File: config.mk
export PLATFORM = asap7
export DESIGN_NAME = ipv6_udp_chkverify
export DESIGN_NICKNAME = d
export VERILOG_FILES = /design/src/rtl/ipv6_udp_chkverify.sv
export SDC_FILE = /design/constraint.sdc
export NUM_CORES = 2
export LEC_CHECK = 0
export ABC_AREA = 1
export BUFFER_PORTS_ARGS = -buffer_cell BUFx4_ASAP7_75t_R
export CAP_MARGIN = 0
export CORE_ASPECT_RATIO = 1.1
export CORE_MARGIN = 1
export CORE_UTILIZATION = 51
export CORNER = TC
export CTS_CLUSTER_DIAMETER = 15
export DETAILED_ROUTE_END_ITERATION = 6
export PLACE_DENSITY_LB_ADDON = 0.08
export SETUP_SLACK_MARGIN = 10.0
export SLEW_MARGIN = 10
export SYNTH_ARGS = -nofsm -noshare
export SYNTH_HDL_FRONTEND = slang
export SYNTH_SLANG_ARGS = --single-unit
File: constraint.sdc
# times in ps, capacitances in fF
create_clock -name rx_clk -period 8040 [get_ports rx_clk]
set_clock_uncertainty 5 [all_clocks]
set_input_delay 1608 -clock rx_clk [delete_from_list [all_inputs] [get_ports rx_clk]]
set_output_delay 1608 -clock rx_clk [all_outputs]
set_load 10 [all_outputs]
File: src/rtl/ipv6_udp_chkverify.sv
// IPv6/UDP receive checksum verifier on a 64-bit XGMII stream.
// Sums the pseudo-header addresses, the UDP header and the payload word by word.
// At the end of the frame it folds the sum and reports ok / zero-field / truncated,
// together with the checksum recomputed without the received field.
module ipv6_udp_chkverify (
  input  logic        rx_clk,
  input  logic        rx_rst,
  input  logic        rx_clk_en_i,
  input  logic        ipv6_udp_chk_en_i,
  input  logic        ipv6_flag_i,
  input  logic [10:0] ipv6_addr_base_i,
  input  logic [10:0] eth_count_base_i,
  input  logic [63:0] rxd_i,
  input  logic [7:0]  rxc_i,
  output logic        chk_valid_o,
  output logic        chk_ok_o,
  output logic        chk_zero_o,
  output logic        chk_trunc_o,
  output logic [15:0] chksum_calc_o
);

  typedef enum logic [1:0] {IDLE, ACCUM, FOLD, DONE} state_t;

  state_t state, state_nx;

  // word decode
  logic        start_word, term_word, err_word;
  logic [7:0]  lane_data;
  logic [7:0]  lane_byte_d;
  logic [16:0] b17;

  // length decode
  logic [16:0] lane_off_l;
  logic        l_hi_here, l_lo_here;
  logic [7:0]  l_hi_val, l_lo_val;
  logic        l_known;
  logic [15:0] l_eff;
  logic [16:0] win_end;

  // per-word sums
  logic [16:0] lane_off_s, rel_s;
  logic [7:0]  lane_byte_s;
  logic        lane_acc;
  logic [15:0] lane_word;
  logic [19:0] word_sum_all, word_sum_x;
  logic        any_acc;
  logic [16:0] last_end;
  logic        cs_hi_here, cs_lo_here;
  logic [7:0]  cs_hi_val, cs_lo_val;

  // frame state
  logic [19:0] acc_all_q, acc_x_q;
  logic [15:0] l_q;
  logic        l_have_q;
  logic [7:0]  l_hi_q;
  logic        l_hi_have_q;
  logic [16:0] end_q;
  logic [15:0] cs_q;
  logic        cs_have_q;
  logic        flag_q;

  // fold / results
  logic [19:0] t_all, t_x;
  logic [16:0] f1_all, f1_x;
  logic [15:0] f2_all, f2_x;
  logic        fold_trunc, fold_zero;
  logic        res_ok_q, res_zero_q, res_trunc_q;
  logic [15:0] res_calc_q;

  // Adding the upper nibble back in each cycle is an end-around carry, so the
  // 20-bit accumulator never overflows however long the datagram is.
  function automatic logic [19:0] acc_add(input logic [19:0] acc, input logic [19:0] word);
    return 20'(acc[15:0]) + 20'(acc[19:16]) + word;
  endfunction

  // Classify the word: start, terminate, error, and which lanes carry data before the terminate.
  always_comb begin
    b17         = 17'(ipv6_addr_base_i);
    start_word  = rxc_i[0] && (rxd_i[7:0] == 8'hFB);
    term_word   = 1'b0;
    err_word    = 1'b0;
    lane_data   = '0;
    lane_byte_d = '0;
    for (int unsigned n = 0; n < 8; n++) begin
      lane_byte_d  = rxd_i[8*n +: 8];
      lane_data[n] = !rxc_i[n] && !term_word;
      if (rxc_i[n] && lane_byte_d == 8'hFD) term_word = 1'b1;
      if (rxc_i[n] && lane_byte_d == 8'hFE) err_word  = 1'b1;
    end
  end

  // Locate the UDP length bytes and form the window bound usable for this word.
  always_comb begin
    lane_off_l = '0;
    l_hi_here  = 1'b0;
    l_lo_here  = 1'b0;
    l_hi_val   = '0;
    l_lo_val   = '0;
    for (int unsigned n = 0; n < 8; n++) begin
      lane_off_l = 17'(eth_count_base_i) + 17'(n);
      if (lane_data[n] && lane_off_l == b17 + 17'd44) begin
        l_hi_here = 1'b1;
        l_hi_val  = rxd_i[8*n +: 8];
      end
      if (lane_data[n] && lane_off_l == b17 + 17'd45) begin
        l_lo_here = 1'b1;
        l_lo_val  = rxd_i[8*n +: 8];
      end
    end
    // Length is usable if already captured, or completed by this very word.
    l_known = l_have_q || (l_lo_here && (l_hi_here || l_hi_have_q));
    l_eff   = l_have_q ? l_q : {(l_hi_here ? l_hi_val : l_hi_q), l_lo_val};
    win_end = b17 + 17'd40 + 17'(l_eff);
  end

  // Weight and add every accepted byte of the word; track the checksum field and the highest offset.
  always_comb begin
    lane_off_s   = '0;
    rel_s        = '0;
    lane_byte_s  = '0;
    lane_acc     = 1'b0;
    lane_word    = '0;
    word_sum_all = '0;
    word_sum_x   = '0;
    any_acc      = 1'b0;
    last_end     = '0;
    cs_hi_here   = 1'b0;
    cs_lo_here   = 1'b0;
    cs_hi_val    = '0;
    cs_lo_val    = '0;
    for (int unsigned n = 0; n < 8; n++) begin
      lane_off_s  = 17'(eth_count_base_i) + 17'(n);
      rel_s       = lane_off_s - b17;
      lane_byte_s = rxd_i[8*n +: 8];
      // Before the length is known only bytes ahead of the length field may be taken.
      lane_acc    = lane_data[n] && (lane_off_s >= b17 + 17'd8) &&
                    (l_known ? (lane_off_s < win_end) : (lane_off_s < b17 + 17'd44));
      lane_word   = rel_s[0] ? {8'h00, lane_byte_s} : {lane_byte_s, 8'h00};
      if (lane_acc) begin
        word_sum_all = word_sum_all + 20'(lane_word);
        if (rel_s != 17'd46 && rel_s != 17'd47) word_sum_x = word_sum_x + 20'(lane_word);
        if (rel_s == 17'd46) begin
          cs_hi_here = 1'b1;
          cs_hi_val  = lane_byte_s;
        end
        if (rel_s == 17'd47) begin
          cs_lo_here = 1'b1;
          cs_lo_val  = lane_byte_s;
        end
        any_acc  = 1'b1;
        last_end = lane_off_s + 17'd1;
      end
    end
  end

  // Add length and next-header, then fold end-around carries down to 16 bits.
  always_comb begin
    t_all      = 20'(acc_all_q[15:0]) + 20'(acc_all_q[19:16]) + 20'(l_q) + 20'h00011;
    t_x        = 20'(acc_x_q[15:0])   + 20'(acc_x_q[19:16])   + 20'(l_q) + 20'h00011;
    f1_all     = 17'(t_all[15:0]) + 17'(t_all[19:16]);
    f1_x       = 17'(t_x[15:0])   + 17'(t_x[19:16]);
    f2_all     = f1_all[15:0] + 16'(f1_all[16]);
    f2_x       = f1_x[15:0]   + 16'(f1_x[16]);
    fold_trunc = !l_have_q || (l_q < 16'd8) || (end_q < b17 + 17'd40 + 17'(l_q));
    fold_zero  = cs_have_q && (cs_q == 16'h0000);
  end

  // Frame accumulation and result registers.
  always_ff @(posedge rx_clk) begin
    if (rx_rst) begin
      acc_all_q   <= '0;
      acc_x_q     <= '0;
      l_q         <= '0;
      l_have_q    <= 1'b0;
      l_hi_q      <= '0;
      l_hi_have_q <= 1'b0;
      end_q       <= '0;
      cs_q        <= '0;
      cs_have_q   <= 1'b0;
      flag_q      <= 1'b0;
      res_ok_q    <= 1'b0;
      res_zero_q  <= 1'b0;
      res_trunc_q <= 1'b0;
      res_calc_q  <= '0;
    end else if (rx_clk_en_i) begin
      if (start_word && (state == IDLE || state == ACCUM)) begin
        acc_all_q   <= '0;
        acc_x_q     <= '0;
        l_q         <= '0;
        l_have_q    <= 1'b0;
        l_hi_q      <= '0;
        l_hi_have_q <= 1'b0;
        end_q       <= '0;
        cs_q        <= '0;
        cs_have_q   <= 1'b0;
        flag_q      <= 1'b0;
      end else if (state == ACCUM && !err_word) begin
        acc_all_q <= acc_add(acc_all_q, word_sum_all);
        acc_x_q   <= acc_add(acc_x_q, word_sum_x);
        if (l_hi_here) begin
          l_hi_q      <= l_hi_val;
          l_hi_have_q <= 1'b1;
        end
        if (l_known && !l_have_q) begin
          l_q      <= l_eff;
          l_have_q <= 1'b1;
        end
        if (cs_hi_here) cs_q[15:8] <= cs_hi_val;
        if (cs_lo_here) begin
          cs_q[7:0] <= cs_lo_val;
          cs_have_q <= 1'b1;
        end
        if (any_acc && last_end > end_q) end_q <= last_end;
        if (term_word) flag_q <= ipv6_flag_i;
      end
      if (state == FOLD) begin
        res_zero_q  <= fold_zero;
        res_trunc_q <= fold_trunc;
        res_ok_q    <= (f2_all == 16'hFFFF) && !fold_zero && !fold_trunc;
        res_calc_q  <= ~f2_x;
      end
    end
  end

  // State register.
  always_ff @(posedge rx_clk) begin
    if (rx_rst) state <= IDLE;
    else if (rx_clk_en_i) state <= state_nx;
  end

  // Next-state logic and result strobe.
  always_comb begin
    state_nx    = state;
    chk_valid_o = 1'b0;
    case (state)
      IDLE:  if (start_word && ipv6_udp_chk_en_i && !err_word) state_nx = ACCUM;
      ACCUM: begin
        if (err_word)        state_nx = IDLE;
        else if (start_word) state_nx = ipv6_udp_chk_en_i ? ACCUM : IDLE;
        else if (term_word)  state_nx = FOLD;
      end
      FOLD:  state_nx = DONE;
      DONE: begin
        state_nx    = IDLE;
        chk_valid_o = flag_q;
      end
      default: state_nx = IDLE;
    endcase
  end

  assign chk_ok_o      = res_ok_q;
  assign chk_zero_o    = res_zero_q;
  assign chk_trunc_o   = res_trunc_q;
  assign chksum_calc_o = res_calc_q;

endmodule

==> flow_metrics.py <==
metrics = {
    "final_layout": {
        "fin_util": 0.525,
        "antennaDiodeCount": 0,
        "drive_above_1_share": 0.228,
        "area_growth_pct": 2.29,
        "fin_area_sq_um": 675,
        "nets": 6618,
    },
    "detailed_routing": {
        "wirelength_um": 22400,
        "vias": 57300,
        "first_pass_iters": 5,
        "drt_iter0_drc": 1269,
        "viasPerCell": 8.50,
        "wl_m2_um": 7680,
        "wl_m4_um": 2930,
        "antenna_left": 0,
        "m3_length_um": 10800,
        "drc_errors": 0,
        "wl_per_cell_um": 3.33,
    },
    "placed_design": {
        "hpwl_um": 19200,
        "place_ws_ps": 3886,
        "dpl_cell_area_sq_um": 667,
        "port_buffers": 118,
        "place_congestion": 0.710,
    },
    "synth": {
        "synth-seq-cells": 115,
        "synthDistinctLibCells": 51,
        "ys_seq_area_frac": 0.0508,
        "syn_inst": 6433,
        "syn_area_sq_um": 660,
        "synth_most_common_cell": "INVx1",
        "syn_nets": 6671,
        "synth_area_leader_cell": "NOR2x1",
        "synthArstFlopShare": 0,
        "ys_top_cells_by_area": "NOR2x1 (11%), NAND2x1 (9.6%), AOI21x1 (8.9%)",
        "synth_top_area_frac": 0.112,
        "synth-main-ff-cell": "DFFHQNx1",
        "syn_area_per_cell_sq_um": 0.103,
        "synth_common_cells": "INVx1 (998), NOR2x1 (845), NAND2x1 (721)",
        "ys_warn_count": 1,
    },
    "worst_hold_path": {
        "hold_path_depth": 1,
        "hp-class": "flip-flop to flip-flop",
        "min-delay-start": "chksum_calc_o[1]",
        "hold_end": "chksum_calc_o[1]",
    },
    "sta": {
        "hold_viol": 0,
        "grt_setup_unrepaired": "no",
        "worst_pin_slew_ps": 268,
        "maxSlewHeadroom": 0.163,
        "finalSetupViolCount": 0,
        "fin_tns_setup_ps": 0,
        "fin_ws_ps": 3930,
        "post-route-min-period_ps": 4110,
        "timing.fmax_ghz": 0.243,
        "fin_crit_sh": 0.511,
        "slew_violations": 0,
    },
    "worst_setup_path": {
        "worst_ep_required_time_ps": 8089,
        "reg2reg_to": "acc_x_q[17]",
        "slowest_delay_ps": 156,
        "worst_path_max_delay_cell": "FAx1",
        "cp-end-kind": "flip-flop",
        "cpMostUsedCell": "FAx1",
        "cp-start-kind": "primary input",
        "worstSetupPathType": "primary input to flip-flop",
        "worstPathMaxFanout": 20,
        "rr_worst_depth": 68,
        "arrival_ps": 4159,
        "r2r_start": "l_have_q",
        "rrSetupSlack_ps": 5766,
    },
    "clock_network": {
        "cts_max_level": 4,
        "holdBufCountCts": 0,
        "cts_tree": "done",
        "cts_sinks": 115,
        "root_buffer": "BUFx8",
        "cts-resized-gates": 0,
        "ctsLongestPathBuffers": 2,
        "insertion_delay_ps": 81,
        "clkTransAtPathRegs_ps": 12,
        "cts_buffers": 17,
        "postCtsSetupBuffers": 0,
    },
    "power_and_ir_drop": {
        "cellPowerDensity_nw_per_um2": 259,
        "ir_drop_mv": 0.204,
        "leakagePower_nw": 587,
    },
    "grt": {
        "grt_usage": 0.182,
        "grt_overflow": 0,
        "grt_first_pass_wirelength_um": 31400,
        "grt_max_degree": 85,
        "grt_pass1_vias": 49400,
    },
    "die": {
        "fp.dieH_um": 39.7,
        "die_w_um": 36.3,
        "initial_core_util": 0.513,
        "ios": 119,
        "placeableCoreArea_sq_um": 1280,
        "die_area_sq_um": 1440,
        "rows": 139,
    },
    "status": {
        "status": "finished clean",
    },
    "job": {
        "max_cap_viol_count": 0,
    },
}
power breakdown:
| part | switching, mW | internal, mW | total [mW] |
|---|---|---|---|
| Sequential | 0.000178 | 0.0176 | 0.0178 |
| Combinational | 0.0811 | 0.0472 | 0.129 |
| Clock | 0.0104 | 0.0180 | 0.0284 |
layout by cell type, fill, tap and decap left out, types with 49 or more instances in the layout:
cell type / instances
INVx1: 994
NOR2x1: 845
NAND2x1: 721
AOI21x1: 504
OAI21x1: 445
AND2x2: 442
AO21x1: 364
XOR2x2: 351
OA21x2: 185
NAND3x1: 169
AND3x1: 143
FAx1: 139
BUFx4: 118
DFFHQNx1: 114
OR3x1: 86
NOR3x1: 78
AO32x1: 75
AO221x1: 67
MAJx2: 56
OA211x2: 56
XNOR2x2: 49
critical path: cells and delay by family:
| family | cells | cell delay [ps] |
|---|---|---|
| AND/OR/NAND/NOR | 24 | 617 |
| adder cells (fa/ha/maj) | 13 | 758 |
| XOR/XNOR | 5 | 250 |
| AO/OA/AOI/OAI | 24 | 588 |
| buffers and inverters | 11 | 298 |
per-stage QoR:
| step | hold WS (ps) | instances | total power [mW] |
|---|---|---|---|
| 2_1_floorplan | 46.4 | 6433 | 0.129 |
| 3_3_place_gp | 48.4 | 6709 | 0.145 |
| 3_5_place_dp | 48.8 | 6709 | 0.146 |
| 4_1_cts | 48.9 | 6741 | 0.174 |
| 5_1_grt | 51.0 | 6741 | 0.180 |
| 6_report | 48.0 | 6741 | 0.175 |
worst max path at each step:
stage | from | end | slack [ps] | cells past startpoint
after global routing | ipv6_addr_base_i[2] | acc_x_q[17] | 3820 | 80
after detailed placement | ipv6_addr_base_i[2] | acc_x_q[15] | 3886 | 77
after global placement | ipv6_addr_base_i[2] | acc_x_q[15] | 3924 | 76
after CTS | ipv6_addr_base_i[2] | acc_x_q[17] | 3965 | 80
final | eth_count_base_i[2] | acc_x_q[17] | 3930 | 77
after floorplan | ipv6_addr_base_i[2] | acc_x_q[15] | 4242 | 75
cell type report:
cell class,count,area [sq um]
well taps,348,10.1
fillers,7876,610
clock inverters,12,1.92
repair buffers,151,15.0
inverters,1030,45.7
multi-input cells,5065,562
flip-flops and latches,115,33.5
clock buffers,20,6.39
sequential cells by signal, summed over array words and instances (netlist names), 2 cells and up:
name,cells
l_q,16
l_hi_q,8
acc_all_q,19
acc_x_q,19
state,2
chksum_calc_o,16
end_q,12
cs_q,16
cells by family after synthesis:
family,after synthesis,share of synthesized area
buf+inv,1253,0.0970
xor+xnor,409,0.0996
simple gates,2635,0.386
fa+ha+maj,195,0.0541
compound gates,1826,0.313
flops,115,0.0508
routing by layer:
layer / vias to the layer above / global-route usage / share of wire
M7: - / 0.00227 / 0.0013
M5: 29 / 0.0475 / 0.042
M3: 4404 / 0.374 / 0.48
M6: 11 / 0.00132 / 0.0016
M2: 31700 / 0.413 / 0.34
M4: 464 / 0.0479 / 0.13
M1: 20700 / - / -
Note: power is estimated with default switching activity, not from simulation.
